This run uses the IHP SG13G2 PDK with a modified .lib file. The gates' delay, capacitance and power values were changed, so the results differ from those of the original IHP SG13G2. The other PDK files (.lef, .gds, wire RC) are unchanged.

### src/rtl/cu_pkg.sv
// Shared constants for the control sequencer: T-state encoding, opcodes,
// ALU operation codes and instruction-register field positions.
package cu_pkg;

    typedef enum logic [3:0] {
        S_RST, S_T0, S_T1, S_T2, S_T3, S_T4, S_T5, S_T6, S_T7, S_HALT
    } state_t;

    localparam logic [4:0] OP_LD   = 5'b00000;
    localparam logic [4:0] OP_ST   = 5'b00010;
    localparam logic [4:0] OP_ADD  = 5'b00011;
    localparam logic [4:0] OP_SUB  = 5'b00100;
    localparam logic [4:0] OP_AND  = 5'b00101;
    localparam logic [4:0] OP_OR   = 5'b00110;
    localparam logic [4:0] OP_ADDI = 5'b01100;
    localparam logic [4:0] OP_NOP  = 5'b11010;
    localparam logic [4:0] OP_HALT = 5'b11011;

    localparam logic [4:0] ALU_ADD = 5'd0;
    localparam logic [4:0] ALU_SUB = 5'd1;
    localparam logic [4:0] ALU_AND = 5'd4;
    localparam logic [4:0] ALU_OR  = 5'd5;

    localparam int OPC_HI = 31;
    localparam int OPC_LO = 27;
    localparam int RA_HI  = 26;
    localparam int RA_LO  = 23;
    localparam int RB_HI  = 22;
    localparam int RB_LO  = 19;
    localparam int RC_HI  = 18;
    localparam int RC_LO  = 15;

    function automatic logic is_alu(input logic [4:0] op);
        return (op == OP_ADD) || (op == OP_SUB) || (op == OP_AND) || (op == OP_OR);
    endfunction

    function automatic logic [4:0] alu_code(input logic [4:0] op);
        case (op)
            OP_SUB:  return ALU_SUB;
            OP_AND:  return ALU_AND;
            OP_OR:   return ALU_OR;
            default: return ALU_ADD;
        endcase
    endfunction

endpackage

### src/rtl/reg_select.sv
// 4-bit register index to 16-bit one-hot select, forced to zero when disabled.
module reg_select (
    input  logic [3:0]  i_idx,
    input  logic        i_en,
    output logic [15:0] o_onehot
);

    assign o_onehot = i_en ? (16'd1 << i_idx) : 16'd0;

endmodule

### src/rtl/control_unit.sv
// Hardwired fetch/execute sequencer for the single-bus datapath.
// Define CU_MEM_HANDSHAKE_EN to stretch memory T-states until mem_ready.
module control_unit
    import cu_pkg::*;
(
    input  logic        clock,
    input  logic        clear,
    input  logic [31:0] ir,
    input  logic        mem_ready,
    input  logic        stop,
    output logic        PCout,
    output logic        Zlowout,
    output logic        MDRout,
    output logic        Cout,
    output logic        MARin,
    output logic        Zin,
    output logic        PCin,
    output logic        MDRin,
    output logic        IRin,
    output logic        Yin,
    output logic        IncPC,
    output logic        Read,
    output logic        Write,
    output logic [4:0]  alu_op,
    output logic [15:0] Rin,
    output logic [15:0] Rout,
    output logic        illegal,
    output logic        halted
);

    state_t      r_state;
    state_t      w_next;
    logic [4:0]  w_op;
    logic [3:0]  w_ra, w_rb, w_rc;
    logic        w_ldst, w_legal, w_mem_ok;
    logic        w_rin_en, w_rout_en;
    logic [3:0]  w_rout_idx;
    logic        w_unused_bits;

    assign w_op          = ir[OPC_HI:OPC_LO];
    assign w_ra          = ir[RA_HI:RA_LO];
    assign w_rb          = ir[RB_HI:RB_LO];
    assign w_rc          = ir[RC_HI:RC_LO];
    assign w_ldst        = (w_op == OP_LD) || (w_op == OP_ST);
    assign w_legal       = is_alu(w_op) || (w_op == OP_ADDI) || w_ldst;
    // The low constant bits reach the datapath through Cout, not through this block.
    assign w_unused_bits = ^ir[14:0];

`ifdef CU_MEM_HANDSHAKE_EN
    assign w_mem_ok = mem_ready;
`else
    logic w_unused_mr;
    assign w_mem_ok    = 1'b1;
    assign w_unused_mr = mem_ready;
`endif

    always_comb begin
        w_next = r_state;
        case (r_state)
            S_RST:  w_next = S_T0;
            S_T0:   w_next = S_T1;
            S_T1:   if (w_mem_ok) w_next = S_T2;
            S_T2: begin
                if (stop || (w_op == OP_HALT)) w_next = S_HALT;
                else if (w_op == OP_NOP)       w_next = S_T0;
                else                           w_next = S_T3;
            end
            S_T3:   w_next = w_legal ? S_T4 : S_T0;
            S_T4:   w_next = S_T5;
            S_T5:   w_next = w_ldst ? S_T6 : S_T0;
            S_T6:   if ((w_op == OP_ST) || w_mem_ok) w_next = S_T7;
            S_T7:   if ((w_op == OP_LD) || w_mem_ok) w_next = S_T0;
            S_HALT: w_next = S_HALT;
            default: w_next = S_RST;
        endcase
    end

    always_ff @(posedge clock or negedge clear) begin
        if (!clear) r_state <= S_RST;
        else        r_state <= w_next;
    end

    // Outputs follow the state combinationally so that clear zeroes them without an edge.
    always_comb begin
        PCout = 1'b0; Zlowout = 1'b0; MDRout = 1'b0; Cout = 1'b0;
        MARin = 1'b0; Zin = 1'b0; PCin = 1'b0; MDRin = 1'b0; IRin = 1'b0; Yin = 1'b0;
        IncPC = 1'b0; Read = 1'b0; Write = 1'b0; illegal = 1'b0; halted = 1'b0;
        alu_op     = ALU_ADD;
        w_rin_en   = 1'b0;
        w_rout_en  = 1'b0;
        w_rout_idx = w_rb;
        case (r_state)
            S_T0: begin PCout = 1'b1; MARin = 1'b1; IncPC = 1'b1; Zin = 1'b1; end
            S_T1: begin Zlowout = 1'b1; Read = 1'b1; PCin = w_mem_ok; MDRin = w_mem_ok; end
            S_T2: begin MDRout = 1'b1; IRin = 1'b1; end
            S_T3: begin
                if (w_legal) begin
                    Yin       = 1'b1;
                    w_rout_en = !(w_ldst && (w_rb == 4'd0));
                end else begin
                    illegal = 1'b1;
                end
            end
            S_T4: begin
                Zin = 1'b1;
                if (is_alu(w_op)) begin
                    w_rout_en  = 1'b1;
                    w_rout_idx = w_rc;
                    alu_op     = alu_code(w_op);
                end else begin
                    Cout = 1'b1;
                end
            end
            S_T5: begin
                Zlowout = 1'b1;
                if (w_ldst) MARin = 1'b1;
                else        w_rin_en = 1'b1;
            end
            S_T6: begin
                if (w_op == OP_LD) begin
                    Read  = 1'b1;
                    MDRin = w_mem_ok;
                end else begin
                    w_rout_en  = 1'b1;
                    w_rout_idx = w_ra;
                    MDRin      = 1'b1;
                end
            end
            S_T7: begin
                if (w_op == OP_LD) begin
                    MDRout   = 1'b1;
                    w_rin_en = 1'b1;
                end else begin
                    Write = 1'b1;
                end
            end
            S_HALT: halted = 1'b1;
            default: ;
        endcase
    end

    reg_select u_rin_sel (
        .i_idx    (w_ra),
        .i_en     (w_rin_en),
        .o_onehot (Rin)
    );

    reg_select u_rout_sel (
        .i_idx    (w_rout_idx),
        .i_en     (w_rout_en),
        .o_onehot (Rout)
    );

endmodule
### config.mk
export PLATFORM = ihp-sg13g2
export DESIGN_NAME = control_unit
export DESIGN_NICKNAME = d
export VERILOG_FILES = /design/src/rtl/cu_pkg.sv /design/src/rtl/reg_select.sv /design/src/rtl/control_unit.sv
export SDC_FILE = /design/constraint.sdc
export NUM_CORES = 1
export LEC_CHECK = 0
export BUFFER_PORTS_ARGS = -buffer_cell sg13g2_buf_1
export CORE_AREA = 22 22 85 88
export DETAILED_ROUTE_END_ITERATION = 10
export DIE_AREA = 0 0 107 110
export LIB_FILES = /design/modified/sg13g2_stdcell_typ_1p20V_25C.lib
export PLACE_DENSITY = 0.91
export SLEW_MARGIN = 20
export SYNTH_ARGS = -nofsm -noshare
export SYNTH_HDL_FRONTEND = slang
export SYNTH_SLANG_ARGS = --single-unit
### constraint.sdc
create_clock -name clock -period 2.33 [get_ports clock]
set_input_delay 0.466 -clock clock [delete_from_list [all_inputs] [get_ports clock]]
set_output_delay 0.466 -clock clock [all_outputs]
set_load 0.05 [all_outputs]
### ihp-sg13g2_excerpts/config.mk
# From ihp-sg13g2/config.mk (excerpt)
# The design's config.mk overrides what is set with ?=.
export DONT_USE_CELLS += \
sg13g2_lgcp_1 \
sg13g2_sighold \
sg13g2_slgcp_1 \
sg13g2_dfrbp_2
export IO_PLACER_V ?= Metal2
export IO_PLACER_H ?= Metal3
export CORE_MARGIN ?= 17.5
export PLACE_DENSITY ?= 0.65
export MIN_ROUTING_LAYER    ?= Metal2
export MAX_ROUTING_LAYER    ?= Metal5
### ihp-sg13g2_excerpts/tech.lef
# From ihp-sg13g2/lef/sg13g2_tech.lef (excerpt)
LAYER Metal2
  TYPE ROUTING ;
  DIRECTION VERTICAL ;
  PITCH 0.48 ;
  WIDTH 0.20 ;
END Metal2
LAYER Metal3
  TYPE ROUTING ;
  DIRECTION HORIZONTAL ;
  PITCH 0.42 ;
  WIDTH 0.20 ;
END Metal3
LAYER Metal4
  TYPE ROUTING ;
  DIRECTION VERTICAL ;
  PITCH 0.48 ;
  WIDTH 0.20 ;
END Metal4
LAYER Metal5
  TYPE ROUTING ;
  DIRECTION HORIZONTAL ;
  PITCH 0.42 ;
  WIDTH 0.20 ;
END Metal5
# From ihp-sg13g2/lef/sg13g2_stdcell.lef (excerpt)
SITE CoreSite
  CLASS CORE ;
  SIZE 0.48 BY 3.78 ;
END CoreSite
### ihp-sg13g2_excerpts/setRC.tcl
# From ihp-sg13g2/setRC.tcl (excerpt)
# Resistance in kohm and capacitance in pF, per um of wire. Final timing uses extracted values instead.
set_layer_rc -layer Metal2 -resistance 2.53519E-03 -capacitance 1.69121E-04
set_layer_rc -layer Metal3 -resistance 1.54329E-03 -capacitance 1.82832E-04
set_layer_rc -layer Metal4 -resistance 6.31424E-04 -capacitance 1.66454E-04
set_layer_rc -layer Metal5 -resistance 6.84051E-04 -capacitance 8.57431E-05
set_wire_rc -signal -resistance 2.07259E-03 -capacitance 1.73072E-04
set_wire_rc -clock -resistance 2.48603E-03 -capacitance 1.44812E-04
### ihp-sg13g2_excerpts/modified/cells.lib
/* modified .lib: these are not the original PDK's values */
/* Excerpt of the modified library that the flow read. It holds, for a selection of cell families,
   the type with the most instances after synthesis (run 1). Some cells of the worst setup path
   after layout (run 1) are included. Delay tables are given for some arcs of that path, cut to the
   rows and columns near its slews and loads. Further tables are examples, with their first few
   index points only. Everything else is left out. */
/* /design/modified/sg13g2_stdcell_typ_1p20V_25C.lib (modified) */
library (sg13g2_stdcell_typ_1p20V_25C) {
  delay_model : table_lookup;
  capacitive_load_unit (1,pf);
  leakage_power_unit : "1pW";
  time_unit : "1ns";
  voltage_unit : "1V";
  nom_voltage : 1.2;
  power_lut_template (POWER_7x7ds1) {
    variable_1 : input_transition_time;
    variable_2 : total_output_net_capacitance;
  }
  lu_table_template (TIMING_DELAY_7x7ds1) {
    variable_1 : input_net_transition;
    variable_2 : total_output_net_capacitance;
  }
  power_lut_template (passive_POWER_7x1ds1) {
    variable_1 : input_transition_time;
  }
  cell (sg13g2_a221oi_1) {
    area : 14.5152;
    cell_leakage_power : 83.6637;
    pin (Y) {
      direction : "output";
      function : "!((A1*A2)+(B1*B2)+C1)";
      timing () {
        related_pin : "A1";
        timing_sense : negative_unate;
        timing_type : combinational;
        cell_rise (TIMING_DELAY_7x7ds1) {
          index_1 ("0.0186, 0.0966");
          index_2 ("0.001, 0.0234");
          values ( \
            "0.064074, 0.18441", \
            "0.0810822, 0.20268" \
          );
        }
      }
      internal_power () {
        related_pin : "C1";
        rise_power (POWER_7x7ds1) {
          index_1 ("0.0186, 0.0966");
          index_2 ("0.001, 0.0234, 0.039");
          values ( \
            "0.00747432, 0.00810099, 0.00810308", \
            "0.00718695, 0.00762169, 0.00769106" \
          );
        }
      }
    }
    pin (A1) {
      direction : "input";
      capacitance : 0.00326321;
      rise_capacitance : 0.00323537;
      fall_capacitance : 0.00329104;
    }
    pin (A2) {
      direction : "input";
      capacitance : 0.00330272;
      rise_capacitance : 0.00335584;
      fall_capacitance : 0.00324961;
    }
    pin (B1) {
      direction : "input";
      capacitance : 0.00321698;
      rise_capacitance : 0.00320783;
      fall_capacitance : 0.00322614;
    }
    pin (B2) {
      direction : "input";
      capacitance : 0.00332265;
      rise_capacitance : 0.00339378;
      fall_capacitance : 0.00325153;
    }
    pin (C1) {
      direction : "input";
      capacitance : 0.00314149;
      rise_capacitance : 0.00322671;
      fall_capacitance : 0.00305627;
    }
  }
  cell (sg13g2_and3_1) {
    area : 12.7008;
    cell_leakage_power : 148.129;
    pin (X) {
      direction : "output";
      function : "(A*B*C)";
      timing () {
        related_pin : "B";
        timing_sense : positive_unate;
        timing_type : combinational;
        cell_fall (TIMING_DELAY_7x7ds1) {
          index_1 ("0.0186, 0.0966, 0.174");
          index_2 ("0.001, 0.0234");
          values ( \
            "0.068284, 0.128232", \
            "0.106598, 0.167636", \
            "0.131834, 0.194645" \
          );
        }
      }
    }
    pin (A) {
      direction : "input";
      capacitance : 0.00200322;
      rise_capacitance : 0.00199759;
      fall_capacitance : 0.00200884;
    }
    pin (B) {
      direction : "input";
      capacitance : 0.00198638;
      rise_capacitance : 0.00201966;
      fall_capacitance : 0.00195311;
    }
    pin (C) {
      direction : "input";
      capacitance : 0.00199276;
      rise_capacitance : 0.00203552;
      fall_capacitance : 0.00195;
    }
  }
  cell (sg13g2_buf_1) {
    area : 7.2576;
    cell_leakage_power : 99.2853;
    pin (X) {
      direction : "output";
      function : "A";
      timing () {
        related_pin : "A";
        timing_sense : positive_unate;
        timing_type : combinational;
        cell_rise (TIMING_DELAY_7x7ds1) {
          index_1 ("0.0966, 0.174");
          index_2 ("0.039, 0.0648");
          values ( \
            "0.121511, 0.166755", \
            "0.135036, 0.180356" \
          );
        }
      }
    }
    pin (A) {
      direction : "input";
      capacitance : 0.00235393;
      rise_capacitance : 0.00238444;
      fall_capacitance : 0.00232341;
    }
  }
  cell (sg13g2_dfrbpq_1) {
    area : 48.9888;
    cell_leakage_power : 367.572;
    pin (Q) {
      direction : "output";
      function : "IQ";
      timing () {
        related_pin : "CLK";
        timing_sense : non_unate;
        timing_type : rising_edge;
        cell_rise (TIMING_DELAY_7x7ds1) {
          index_1 ("0.0186, 0.0966");
          index_2 ("0.001, 0.0234");
          values ( \
            "0.165691, 0.234849", \
            "0.205516, 0.275284" \
          );
        }
      }
    }
    pin (CLK) {
      direction : "input";
      capacitance : 0.00218805;
      rise_capacitance : 0.00234579;
      fall_capacitance : 0.00200402;
      internal_power () {
        rise_power (passive_POWER_7x1ds1) {
          index_1 ("0.0186, 0.0966, 0.174");
          values ( \
            "0.0202156, 0.0195087, 0.019557" \
          );
        }
      }
    }
    pin (D) {
      direction : "input";
      capacitance : 0.0011215;
      rise_capacitance : 0.00111353;
      fall_capacitance : 0.00112948;
    }
    pin (RESET_B) {
      direction : "input";
      capacitance : 0.00401846;
      rise_capacitance : 0.00402631;
      fall_capacitance : 0.00401192;
    }
    ff (IQ,IQN) {
      clear : "RESET_B'";
      clocked_on : "CLK";
      next_state : "D";
    }
  }
  cell (sg13g2_inv_1) {
    area : 5.4432;
    cell_leakage_power : 42.2121;
    pin (Y) {
      direction : "output";
      function : "!(A)";
      timing () {
        related_pin : "A";
        timing_sense : negative_unate;
        timing_type : combinational;
        cell_rise (TIMING_DELAY_7x7ds1) {
          index_1 ("0.0186, 0.0966");
          index_2 ("0.001, 0.0234");
          values ( \
            "0.0168631, 0.0696155", \
            "0.0326634, 0.104451" \
          );
        }
      }
    }
    pin (A) {
      direction : "input";
      capacitance : 0.0026954;
      rise_capacitance : 0.00274405;
      fall_capacitance : 0.00264677;
    }
  }
  cell (sg13g2_nand2_1) {
    area : 7.2576;
    cell_leakage_power : 58.4968;
    pin (Y) {
      direction : "output";
      function : "!(A*B)";
    }
    pin (A) {
      direction : "input";
      capacitance : 0.00219331;
      rise_capacitance : 0.00222501;
      fall_capacitance : 0.00216161;
    }
    pin (B) {
      direction : "input";
      capacitance : 0.00226337;
      rise_capacitance : 0.00235298;
      fall_capacitance : 0.00217375;
    }
  }
  cell (sg13g2_nand2b_2) {
    area : 14.5152;
    pin (Y) {
      direction : "output";
      function : "!(!A_N*B)";
      timing () {
        related_pin : "B";
        timing_sense : negative_unate;
        timing_type : combinational;
        cell_fall (TIMING_DELAY_7x7ds1) {
          index_1 ("0.174, 0.3294");
          index_2 ("0.001, 0.0468");
          values ( \
            "0.0536166, 0.183567", \
            "0.0677425, 0.233805" \
          );
        }
      }
    }
    pin (A_N) {
      direction : "input";
      capacitance : 0.00167176;
      rise_capacitance : 0.00169639;
      fall_capacitance : 0.00164713;
    }
    pin (B) {
      direction : "input";
      capacitance : 0.0042679;
      rise_capacitance : 0.00433837;
      fall_capacitance : 0.00419743;
    }
  }
  cell (sg13g2_nor2_1) {
    area : 7.2576;
    cell_leakage_power : 55.5587;
    pin (Y) {
      direction : "output";
      function : "!(A+B)";
      internal_power () {
        related_pin : "B";
        rise_power (POWER_7x7ds1) {
          index_1 ("0.0186, 0.0966, 0.174");
          index_2 ("0.001, 0.0234");
          values ( \
            "0.00287702, 0.00341514", \
            "0.00276958, 0.0030889", \
            "0.00296805, 0.00306041" \
          );
        }
      }
    }
    pin (A) {
      direction : "input";
      capacitance : 0.00291905;
      rise_capacitance : 0.00289169;
      fall_capacitance : 0.00294641;
    }
    pin (B) {
      direction : "input";
      capacitance : 0.0028023;
      rise_capacitance : 0.00287306;
      fall_capacitance : 0.00273153;
    }
  }
  cell (sg13g2_nor4_1) {
    area : 10.8864;
    pin (Y) {
      direction : "output";
      function : "!(A+B+C+D)";
      timing () {
        related_pin : "C";
        timing_sense : negative_unate;
        timing_type : combinational;
        cell_rise (TIMING_DELAY_7x7ds1) {
          index_1 ("0.0186, 0.0966");
          index_2 ("0.001, 0.0234");
          values ( \
            "0.0976314, 0.364548", \
            "0.121566, 0.390387" \
          );
        }
      }
    }
    pin (A) {
      direction : "input";
      capacitance : 0.00286728;
      rise_capacitance : 0.0028343;
      fall_capacitance : 0.00290025;
    }
    pin (B) {
      direction : "input";
      capacitance : 0.00288288;
      rise_capacitance : 0.00287412;
      fall_capacitance : 0.00289164;
    }
    pin (C) {
      direction : "input";
      capacitance : 0.00285344;
      rise_capacitance : 0.00286672;
      fall_capacitance : 0.00284014;
    }
    pin (D) {
      direction : "input";
      capacitance : 0.00271929;
      rise_capacitance : 0.00280748;
      fall_capacitance : 0.0026311;
    }
  }
  cell (sg13g2_nor4_2) {
    area : 21.7728;
    pin (Y) {
      direction : "output";
      function : "!(A+B+C+D)";
      timing () {
        related_pin : "A";
        timing_sense : negative_unate;
        timing_type : combinational;
        cell_rise (TIMING_DELAY_7x7ds1) {
          index_1 ("0.0186, 0.0966");
          index_2 ("0.001, 0.0468");
          values ( \
            "0.111204, 0.386114", \
            "0.13666, 0.41212" \
          );
        }
      }
    }
    pin (A) {
      direction : "input";
      capacitance : 0.00552852;
      rise_capacitance : 0.00546466;
      fall_capacitance : 0.00559238;
    }
    pin (B) {
      direction : "input";
      capacitance : 0.00548847;
      rise_capacitance : 0.00547182;
      fall_capacitance : 0.00550512;
    }
    pin (C) {
      direction : "input";
      capacitance : 0.00544518;
      rise_capacitance : 0.00547214;
      fall_capacitance : 0.00541821;
    }
    pin (D) {
      direction : "input";
      capacitance : 0.00531261;
      rise_capacitance : 0.00548993;
      fall_capacitance : 0.00513529;
    }
  }
  cell (sg13g2_o21ai_1) {
    area : 9.072;
    cell_leakage_power : 124.107;
    pin (Y) {
      direction : "output";
      function : "!((A1+A2)*B1)";
      timing () {
        related_pin : "A1";
        timing_sense : negative_unate;
        timing_type : combinational;
        cell_rise (TIMING_DELAY_7x7ds1) {
          index_1 ("0.0186, 0.0966");
          index_2 ("0.001, 0.0234");
          values ( \
            "0.0655047, 0.219154", \
            "0.0934413, 0.250911" \
          );
        }
      }
    }
    pin (A1) {
      direction : "input";
      capacitance : 0.00259609;
      rise_capacitance : 0.00266742;
      fall_capacitance : 0.00252477;
    }
    pin (A2) {
      direction : "input";
      capacitance : 0.00257226;
      rise_capacitance : 0.00271621;
      fall_capacitance : 0.00242832;
    }
    pin (B1) {
      direction : "input";
      capacitance : 0.00247142;
      rise_capacitance : 0.00254071;
      fall_capacitance : 0.00240212;
    }
  }
  cell (sg13g2_or2_1) {
    area : 9.072;
    cell_leakage_power : 96.5118;
    pin (X) {
      direction : "output";
      function : "(A+B)";
    }
    pin (A) {
      direction : "input";
      capacitance : 0.00185156;
      rise_capacitance : 0.00184448;
      fall_capacitance : 0.00185864;
    }
    pin (B) {
      direction : "input";
      capacitance : 0.00172284;
      rise_capacitance : 0.00176172;
      fall_capacitance : 0.00168395;
    }
  }
  cell (sg13g2_or4_1) {
    area : 14.5152;
    pin (X) {
      direction : "output";
      function : "(A+B+C+D)";
      timing () {
        related_pin : "B";
        timing_sense : positive_unate;
        timing_type : combinational;
        cell_fall (TIMING_DELAY_7x7ds1) {
          index_1 ("0.0186, 0.0966");
          index_2 ("0.001, 0.0234");
          values ( \
            "0.165006, 0.244115", \
            "0.189144, 0.268396" \
          );
        }
      }
    }
    pin (A) {
      direction : "input";
      capacitance : 0.00194089;
      rise_capacitance : 0.00195076;
      fall_capacitance : 0.00193101;
    }
    pin (B) {
      direction : "input";
      capacitance : 0.00187286;
      rise_capacitance : 0.00189919;
      fall_capacitance : 0.00184654;
    }
    pin (C) {
      direction : "input";
      capacitance : 0.00184829;
      rise_capacitance : 0.00188653;
      fall_capacitance : 0.00181007;
    }
    pin (D) {
      direction : "input";
      capacitance : 0.00178672;
      rise_capacitance : 0.00186493;
      fall_capacitance : 0.00170851;
    }
  }
  cell (sg13g2_tielo) {
    area : 7.2576;
    cell_leakage_power : 50.3278;
    pin (L_LO) {
      direction : "output";
      function : "0";
    }
  }
  cell (sg13g2_xnor2_1) {
    area : 14.5152;
    cell_leakage_power : 214.244;
    pin (Y) {
      direction : "output";
      function : "!(A^B)";
      timing () {
        related_pin : "A";
        timing_sense : non_unate;
        timing_type : combinational;
        cell_rise (TIMING_DELAY_7x7ds1) {
          index_1 ("0.0186, 0.0966");
          index_2 ("0.001, 0.0234");
          values ( \
            "0.0391652, 0.134219", \
            "0.0589952, 0.15738" \
          );
        }
      }
    }
    pin (A) {
      direction : "input";
      capacitance : 0.00522826;
      rise_capacitance : 0.00525913;
      fall_capacitance : 0.0051974;
    }
    pin (B) {
      direction : "input";
      capacitance : 0.00473213;
      rise_capacitance : 0.00475194;
      fall_capacitance : 0.00471232;
    }
  }
}
(results with the modified .lib)
==> Cells and area after synthesis (run 1), for the excerpt's cell types <==
{ "synth_cell_usage": {"columns": ["cell", "n", "total_area_um2"], "rows": [
  ["nor2_1", 20, 145.2],
  ["nor4_1", 12, 130.6],
  ["nand2_1", 12, 87.1],
  ["inv_1", 12, 65.3],
  ["a221oi_1", 8, 116.1],
  ["buf_1", 7, 50.8],
  ["o21ai_1", 6, 54.4],
  ["and3_1", 5, 63.5],
  ["dfrbpq_1", 4, 196.0],
  ["xnor2_1", 3, 43.5],
  ["nand2b_2", 2, 29.0],
  ["or2_1", 2, 18.1],
  ["nor4_2", 1, 21.8],
  ["or4_1", 1, 14.5],
  ["tielo", 1, 7.3],
  ["other types (15)", 68, 709.3],
  ["total", 164, 1752.6]
]} }

==> Worst setup path after layout (run 1), arc by arc <==
Extracted parasitics: loads include the wires, and delays are computed at the effective capacitance, not at the whole load.
{ "layout_path_start": {"path_kind": "input to output", "port_arrival_ns": 0.4660} }
{ "layout_arcs": {"columns": ["cell", "arc", "edges", "input_wire_delay_ns", "input_transition_ns", "output_load_pF", "cell_delay_ns"], "rows": [
  ["buf_1", "A->X", "fall->fall", 0.0001, 0.0001, 0.0225, 0.0613],
  ["nor4_2", "A->Y", "fall->rise", 0.0003, 0.0487, 0.0327, 0.3114],
  ["nand2b_2", "B->Y", "rise->fall", 0.0002, 0.3216, 0.0313, 0.1751],
  ["and3_1", "B->X", "fall->fall", 0.0008, 0.1436, 0.0092, 0.1445],
  ["or4_1", "B->X", "fall->fall", 0.0001, 0.0428, 0.0147, 0.2207],
  ["nor4_1", "C->Y", "fall->rise", 0.0001, 0.0725, 0.0065, 0.1802],
  ["buf_1", "A->X", "rise->rise", 0.0001, 0.1691, 0.0564, 0.1639]
]} }
{ "layout_capture": {"t_arrival_ns": 1.7261, "t_required_ns": 1.8640, "slack_ns": 0.1379} }

(results with the modified .lib)
==> results.yml, run 1 <==
logic_synthesis:
  syn-instance-count: 164
  synth_area_sq_um: 1750
  synth_comb_area_leader: "simple AND/OR/NAND/NOR gates"
  synthMuxAreaShare_pct: 0
  synth_compound_area_share_pct: 17.7
  yosys.area_share.simple_pct: 58.3
  ys_types: 30
  yosysSeqAreaShare_pct: 11.2
  avgSynthCellArea_sq_um: 10.7
  yosysWarnings: 1
  ys_ff_latch: 4
  synth_xor_area_share_pct: 2.48
cells_and_area:
  mostFrequentLayoutCells: "buf_1, nor2_1"
  layout-drive-gt1-share_pct: 3.88
  diodes: 0
  largest_reg_flops: 4
  utilization_pct: 55.0
  largest_register: "r_state"
  final_common_cell: "buf_1"
  area_delta_synth_final_pct: 26.8
  fill_cells: 273
  multiInputGateArea_sq_um: 1380
  area.sequential_sq_um: 196
  nNetsFinal: 270
  reg_top3: "r_state x4"
  final_cells: 232
critical_path:
  slowest_delay_ns: 0.31
  critPathKind: "in -> out"
  critPathLaunchType: "input port"
  cp.arrival_ns: 1.73
  cp-end-kind: "primary output"
  crit_path_top_delay_cell: "nor4_2"
  crit_path_cell_trace: "buf_1 > nor4_2 > nand2b_2 > and3_1 > or4_1 > nor4_1 > buf_1"
  path_delay_family: "simple AND/OR/NAND/NOR gates"
  crit_path_frequent_cell: "buf_1"
  crit_required_ns: 1.86
  cp_max_fo: 8
  cp_num_buf_inv: 2
global_route:
  grt_overflow: 0
  grt_usage_pct: 6.28
  antenna_found_initial: 0
  grt_pass1_wl_microns: 8110
  grt_max_degree: 9
  grt_pass1_vias: 1286
sta:
  fin_setup_tns_ns: 0
  finalCritPeriodShare_pct: 94.1
  slew_headroom_pct: 87.2
  final_hold_viol_count: 0
  drv_slew: 0
  fin_crit_ns: 2.19
  setup_viol: 0
  rsz0062_at_grt: "false"
  whs_ns: 0.333
  fin_worst_skew_ns: 0.00448
  fmax_mhz: 456
  drv_fanout: 0
  tightest_slew_ns: 0.322
place:
  dp_cells: 229
  finalWeightedCongestion: 0.534
  io_buffers: 68
  hpwl_microns: 4700
floorplan:
  taps: 0
  start_util_pct: 43.4
  die_h_microns: 110
  dieArea_sq_um: 11800
  rows: 17
  core_sq_um: 4040
  fp.dieW_microns: 107
  io_pins: 88
clock_network:
  insertion_delay_ns: 0.08
  cts_resized: 0
  clk_path_buf_depth: 2
  cts.htree.levels: 1
  cts-root-buf: "buf_2"
  cts_buffers: 3
  clkSinkCount: 4
  cts-hold-fix-buffers: 0
  cts_tree: "built"
  cts_setup_buffers: 0
  clk_pin_slew_ns: 0.02
routing:
  drt-pass1-iter-count: 4
  drc: 0
  drtIter0Drc: 91
  routed_wl_microns: 5410
  via_per_inst: 5.76
  wl_per_cell_microns: 23.3
  vias: 1336
  ant_nets: 0
flow_run:
  maxCapViolCount: 0
worst_hold_path:
  hold_class: "reg -> reg"
power_and_ir_drop:
  p_total_uw: 950
  vdd_ir_drop_max_mv: 4.21
  power_density_nw_per_um2: 427
  power_leakage_uw: 0.0970
outcome:
  outcome: "finished, final reports clean"
metrics by stage:
| stage | setup slack (ns) | area [sq um] |
|---|---|---|
| CTS | 0.151 | 2220 |
| finish | 0.138 | 2220 |
| detailed placement | 0.170 | 2200 |
| floorplan | 0.107 | 1770 |
| global placement | 0.211 | 2200 |
| global route | 0.0456 | 2220 |
path summary, 6_finish.rpt:
check | startpoint | endpoint | slack (ns) | cells past startpoint
min in group asynchronous | clear | r_state[0] | 0.57 | 1
worst max-delay path | ir[30] | Rout[4] | 0.14 | 7
worst min-delay path | r_state[0] | r_state[2] | 0.33 | 2
max in group asynchronous | clear | r_state[3] | 1.74 | 1
worst max register to register | r_state[1] | r_state[2] | 1.50 | 4
worst min register to register | r_state[0] | r_state[2] | 0.33 | 2
report_power, final:
group	total, uW	switching, uW	internal, uW
clock	54.6	17.3	37.2
combinational	613	404	210
sequential	282	23.9	258
cells in the mapped netlist:
cell	count	area (sq um)
o21ai_1	6	54.4
a21o_1	4	50.8
and4_1	4	58.1
inv_1	12	65.3
nor4_2	1	21.8
nand4_1	1	10.9
a22oi_1	4	43.4
nor3_1	11	99.8
nand3_1	4	36.3
nor3_2	1	16.3
nand2b_2	2	29.0
buf_4	4	58.1
a21oi_1	5	45.4
dfrbpq_1	4	196
xnor2_1	3	43.5
nand2_1	12	87.1
or4_1	1	14.5
and3_1	5	63.5
tielo	1	7.26
nor2b_2	2	25.4
nor2_1	20	145
nor2b_1	12	109
nand2b_1	8	72.6
nor4_1	12	131
or3_1	1	12.7
buf_1	7	50.8
or2_1	2	18.1
nand3b_1	2	25.4
a221oi_1	8	116
and2_1	5	45.4
per-layer routing:
| metal | GRT usage [%] | wire [microns] | vias to the layer above |
|---|---|---|---|
| Metal1 | - | - | 716 |
| Metal2 | 17.1 | 3030 | 597 |
| Metal3 | 8.92 | 2280 | 23 |
| Metal4 | 0 | 96 | 0 |
| Metal5 | 0 | 0 | - |
worst register-to-register path, stage by stage, from the launching register on:
cell,delay (ns)
dfrbpq_1,0.23
nand2b_2,0.16
nor3_1,0.16
nand2_1,0.10
o21ai_1,0.05
cell families (layout without fill, tap and decap cells):
group / count (synthesis) / after routing
other: 1 / 3
and+or+nand+nor: 106 / 106
xor gates and xnor gates: 3 / 3
DFF: 4 / 4
AOI/OAI and AO/OA: 27 / 27
buffers and inverters: 23 / 89
layout make-up:
class                   count  area share (%)
inverters                  12            2.94
repair buffers             74            24.2
multi-input cells         136            61.9
flip-flops and latches      4            8.82
clock buffers               3            1.22
tie cells                   3           0.980
Power figures use the tool's default switching activity.
==> run 2: changes to the inputs <==
==> constraint.sdc (replaced) <==
create_clock -name clock -period 2.33 [get_ports clock]
set_input_delay 0.3495 -clock clock [delete_from_list [all_inputs] [get_ports clock]]
set_output_delay 0.3495 -clock clock [all_outputs]
set_load 0.05 [all_outputs]
(results with the modified .lib)
==> results.yml, run 2 (synthesis gave the netlist of run 1 again) <==
global_route:
  grt_pass1_vias: 1219
  grt_max_degree: 9
  antenna_found_initial: 0
  grt_pass1_wl_microns: 7860
  grt_usage_pct: 6.06
  grt_overflow: 0
clock_network:
  cts-hold-fix-buffers: 0
  clk_pin_slew_ns: 0.02
  clk_path_buf_depth: 2
  cts_setup_buffers: 0
  cts_tree: "built"
  clkSinkCount: 4
  insertion_delay_ns: 0.08
  cts.htree.levels: 1
  cts-root-buf: "buf_2"
  cts_buffers: 3
  cts_resized: 0
cells_and_area:
  nNetsFinal: 270
  area_delta_synth_final_pct: 26.8
  largest_reg_flops: 4
  mostFrequentLayoutCells: "buf_1, nor2_1"
  largest_register: "r_state"
  reg_top3: "r_state x4"
  final_area_sq_um: 2220
  layout-drive-gt1-share_pct: 3.88
  diodes: 0
  final_cells: 232
  final_common_cell: "buf_1"
floorplan:
  taps: 0
  io_pins: 88
  dieArea_sq_um: 11800
  start_util_pct: 43.4
  die_h_microns: 110
  core_sq_um: 4040
  rows: 17
  fp.dieW_microns: 107
sta:
  slew_headroom_pct: 87.2
  tightest_slew_ns: 0.320
  fin_crit_ns: 1.95
  final_hold_viol_count: 0
  setup_viol: 0
  drv_fanout: 0
  rsz0062_at_grt: "false"
  fmax_mhz: 514
  drv_slew: 0
  fin_worst_skew_ns: 0.000546
  fin_setup_tns_ns: 0
  whs_ns: 0.358
  finalCritPeriodShare_pct: 83.5
routing:
  drtIter0Drc: 93
  routed_wl_microns: 5310
  via_per_inst: 5.87
  drc: 0
  vias: 1362
  wl_per_cell_microns: 22.9
  ant_nets: 0
  drt-pass1-iter-count: 4
power_and_ir_drop:
  power_leakage_uw: 0.0994
  combPwrFrac_pct: 64.5
  swShare_pct: 46.7
  power.internal_uw: 505
  p_clk_share_pct: 5.7
  p_seq_share_pct: 29.7
  vdd_ir_drop_max_mv: 4.27
  power_density_nw_per_um2: 426
  netSwitchingPower_uw: 443
critical_path:
  crit_required_ns: 1.98
  critPathLaunchType: "input port"
  startpoint: "ir[30]"
  critPathKind: "in -> out"
  cp-end-kind: "primary output"
  cp_max_fo: 8
  worstReg2RegStart: "r_state[1]"
  cp.arrival_ns: 1.60
worst_hold_path:
  hold_class: "reg -> reg"
  worstHoldStart: "r_state[3]"
place:
  hpwl_microns: 4640
  finalWeightedCongestion: 0.526
  dp_cells: 229
  io_buffers: 68
  place_area_sq_um: 2200
outcome:
  outcome: "finished, final reports clean"
flow_run:
  maxCapViolCount: 0
run 2: cell counts in the layout (fill, tap and decap cells not counted):
No cell type changed its count.
run 2: area by class of cell:
class / count / area (sq um)
fill: 266 / 1820
multi-input combinational: 136 / 1380
timing repair buffer: 74 / 537
sequential: 4 / 196
inverter: 12 / 65.3
clock buffer: 3 / 27.2
tie: 3 / 21.8
run 2: metal layers:
metal   wire [microns]  share of wire, %  vias to the layer above  track usage (%)
Metal3            2250                42                       42             8.28
Metal1               -                 -                      718                -
Metal5               0                 0                        -                0
Metal4             192               3.6                        0                0
Metal2            2870                54                      602             16.9
run 2: power by group through the flow:
stage               logic [uW]  clock network (uW)  registers (uW)
global placement           608                   0             282
CTS                        616                54.3             282
global route               655                57.3             286
detailed placement         614                   0             282
finish                     612                54.1             282
floorplan                  510                   0             272
run 2: worst max-delay path, stage by stage:
cell and delay (ns):
buf_1 0.06, nor4_2 0.31, nand2b_2 0.14, buf_1 0.10, and3_1 0.11, or4_1 0.22, nor4_1 0.15, buf_1 0.15
run 2: path summary, 6_finish.rpt:
path	slack (ns)	end	depth (start not counted)
hold / removal	0.36	r_state[0]	1
setup / recovery	0.38	Rout[1]	8
max in group asynchronous	1.85	r_state[1]	1
setup reg to reg	1.48	r_state[2]	4
min in group asynchronous	0.45	r_state[0]	1
hold reg to reg	0.36	r_state[0]	1
run 2: through the flow:
stage / utilization (%) / setup WS, ns / total power [uW]
5_1_grt: 55.0 / 0.272 / 998
3_5_place_dp: 54.3 / 0.398 / 896
4_1_cts: 55.0 / 0.394 / 952
2_1_floorplan: - / 0.340 / 782
3_3_place_gp: 54.3 / 0.431 / 890
6_report: 55.0 / 0.383 / 948
==> run 3: changes to the inputs <==
Settings changed: CORE_AREA 22 22 85 88 to not set, CORE_MARGIN set to 22, CORE_UTILIZATION set to 43, DIE_AREA 0 0 107 110 to not set, PLACE_DENSITY 0.91 to 0.88.
Clock period 2.33 ns to 1.9 ns, I/O delays scaled along.
(results with the modified .lib)
==> results.yml, run 3 (synthesis gave the netlist of run 1 again) <==
global_route:
  grt_pass1_vias: 1272
  grt_pass1_wl_microns: 7920
  antenna_found_initial: 0
  grt_overflow: 0
  grt_max_degree: 9
  grt_usage_pct: 6.29
sta:
  rsz0062_at_grt: "false"
  slew_headroom_pct: 88.3
  final_hold_viol_count: 0
  drv_fanout: 0
  fin_crit_ns: 1.67
  finalCritPeriodShare_pct: 88.0
  setup_viol: 0
  tightest_slew_ns: 0.292
  drv_slew: 0
  fin_worst_skew_ns: 0.00741
  fin_setup_tns_ns: 0
  whs_ns: 0.343
  fmax_mhz: 598
place:
  hpwl_microns: 4590
  io_buffers: 68
  dp_cells: 229
  finalWeightedCongestion: 0.536
power_and_ir_drop:
  vdd_ir_drop_max_mv: 3.80
  swShare_pct: 46.9
  power_density_nw_per_um2: 522
  combPwrFrac_pct: 64.2
  p_clk_share_pct: 6.0
  netSwitchingPower_uw: 548
  p_seq_share_pct: 29.8
  p_total_uw: 1170
  power.internal_uw: 620
  power_leakage_uw: 0.0868
floorplan:
  dieArea_sq_um: 11600
  fp.dieW_microns: 108
  die_h_microns: 108
  start_util_pct: 45.7
  io_pins: 88
  rows: 16
  core_sq_um: 3830
  taps: 0
cells_and_area:
  nNetsFinal: 272
  largest_reg_flops: 4
  utilization_pct: 58.4
  mostFrequentLayoutCells: "buf_1, nor2_1"
  largest_register: "r_state"
  final_common_cell: "buf_1"
  layout-drive-gt1-share_pct: 3.85
  reg_top3: "r_state x4"
  final_cells: 234
  diodes: 0
  fill_cells: 244
  area_delta_synth_final_pct: 27.6
clock_network:
  cts_tree: "built"
  clk_path_buf_depth: 2
  cts-hold-fix-buffers: 0
  cts_buffers: 3
  cts-root-buf: "buf_2"
  cts_setup_buffers: 0
  cts_resized: 0
  clk_pin_slew_ns: 0.02
  insertion_delay_ns: 0.09
  clkSinkCount: 4
  cts.htree.levels: 1
critical_path:
  critPathKind: "reg -> out"
  path_delay_family: "simple AND/OR/NAND/NOR gates"
  crit_path_top_delay_cell: "dfrbpq_1"
  worstReg2RegStart: "r_state[1]"
  cp_max_fo: 8
  cp.arrival_ns: 1.39
  cp-end-kind: "primary output"
  reg2reg_setup_slack_ns: 1.07
  crit_required_ns: 1.62
  crit_cells: 6
  reg2reg_to: "r_state[2]"
  critPathLaunchType: "register"
  startpoint: "r_state[1]"
  cp_num_buf_inv: 1
  crit_path_cell_trace: "nand2_1 > nor2_1 > and3_1 > or3_1 > and4_1 > buf_1"
  crit_end: "Rout[2]"
  slowest_delay_ns: 0.26
  r2r_cells: 4
routing:
  drt-pass1-iter-count: 4
  wl_per_cell_microns: 23.1
  drtIter0Drc: 77
  routed_wl_microns: 5400
  via_per_inst: 5.72
  drc: 0
  vias: 1338
  ant_nets: 0
worst_hold_path:
  worstHoldStart: "r_state[0]"
  hold_class: "reg -> reg"
flow_run:
  maxCapViolCount: 0
outcome:
  outcome: "finished, final reports clean"
[run 3: cell types whose count changed in the layout (fill, tap and decap cells not counted), sizes merged]
cell / previous run / this run
buf: 77 / 79
[run 3: per-stage QoR]
step | worst slack (ns) | cell area (sq um)
floorplan | 0.0394 | 1770
global placement | 0.155 | 2200
detailed placement | 0.122 | 2200
CTS | 0.120 | 2220
global route | 0.121 | 2240
finish | 0.228 | 2240
[run 3: worst min path at each step]
| stage | endpoint | slack (ns) | cells after the start |
|---|---|---|---|
| after floorplan | r_state[2] | 0.31 | 1 |
| after global placement | r_state[2] | 0.33 | 2 |
| after detailed placement | r_state[2] | 0.33 | 2 |
| after CTS | r_state[2] | 0.34 | 2 |
| after global routing | r_state[2] | 0.37 | 2 |
| final | r_state[2] | 0.34 | 2 |
[run 3: worst register-to-register path, stage delays in order, from the launching register on]
cell and delay (ns):
dfrbpq_1 0.24, nand2b_2 0.17, nor3_1 0.15, nand2_1 0.10, o21ai_1 0.05
[run 3: power by group through the flow]
stage               clock network, uW  logic [uW]  registers, uW
detailed placement                  0         751            349
floorplan                           0         626            333
global route                     73.9         806            355
global placement                    0         744            349
finish                           70.1         750            348
CTS                              70.2         752            348
[run 3: metal layers]
layer | GRT usage [%] | vias up | wire length [microns]
Metal2 | 17.2 | 591 | 2940
Metal3 | 9.03 | 26 | 2320
Metal4 | 0 | 0 | 132
Metal5 | 0 | - | 0
Metal1 | - | 721 | -
[run 3: cell type report]
| type | count | area, sq um | area share, % |
|---|---|---|---|
| inverter | 12 | 65.3 | 2.92 |
| multi-input combinational | 136 | 1380 | 61.5 |
| tie | 3 | 21.8 | 0.973 |
| clock buffer | 3 | 27.2 | 1.22 |
| timing repair buffer | 76 | 552 | 24.7 |
| sequential | 4 | 196 | 8.76 |
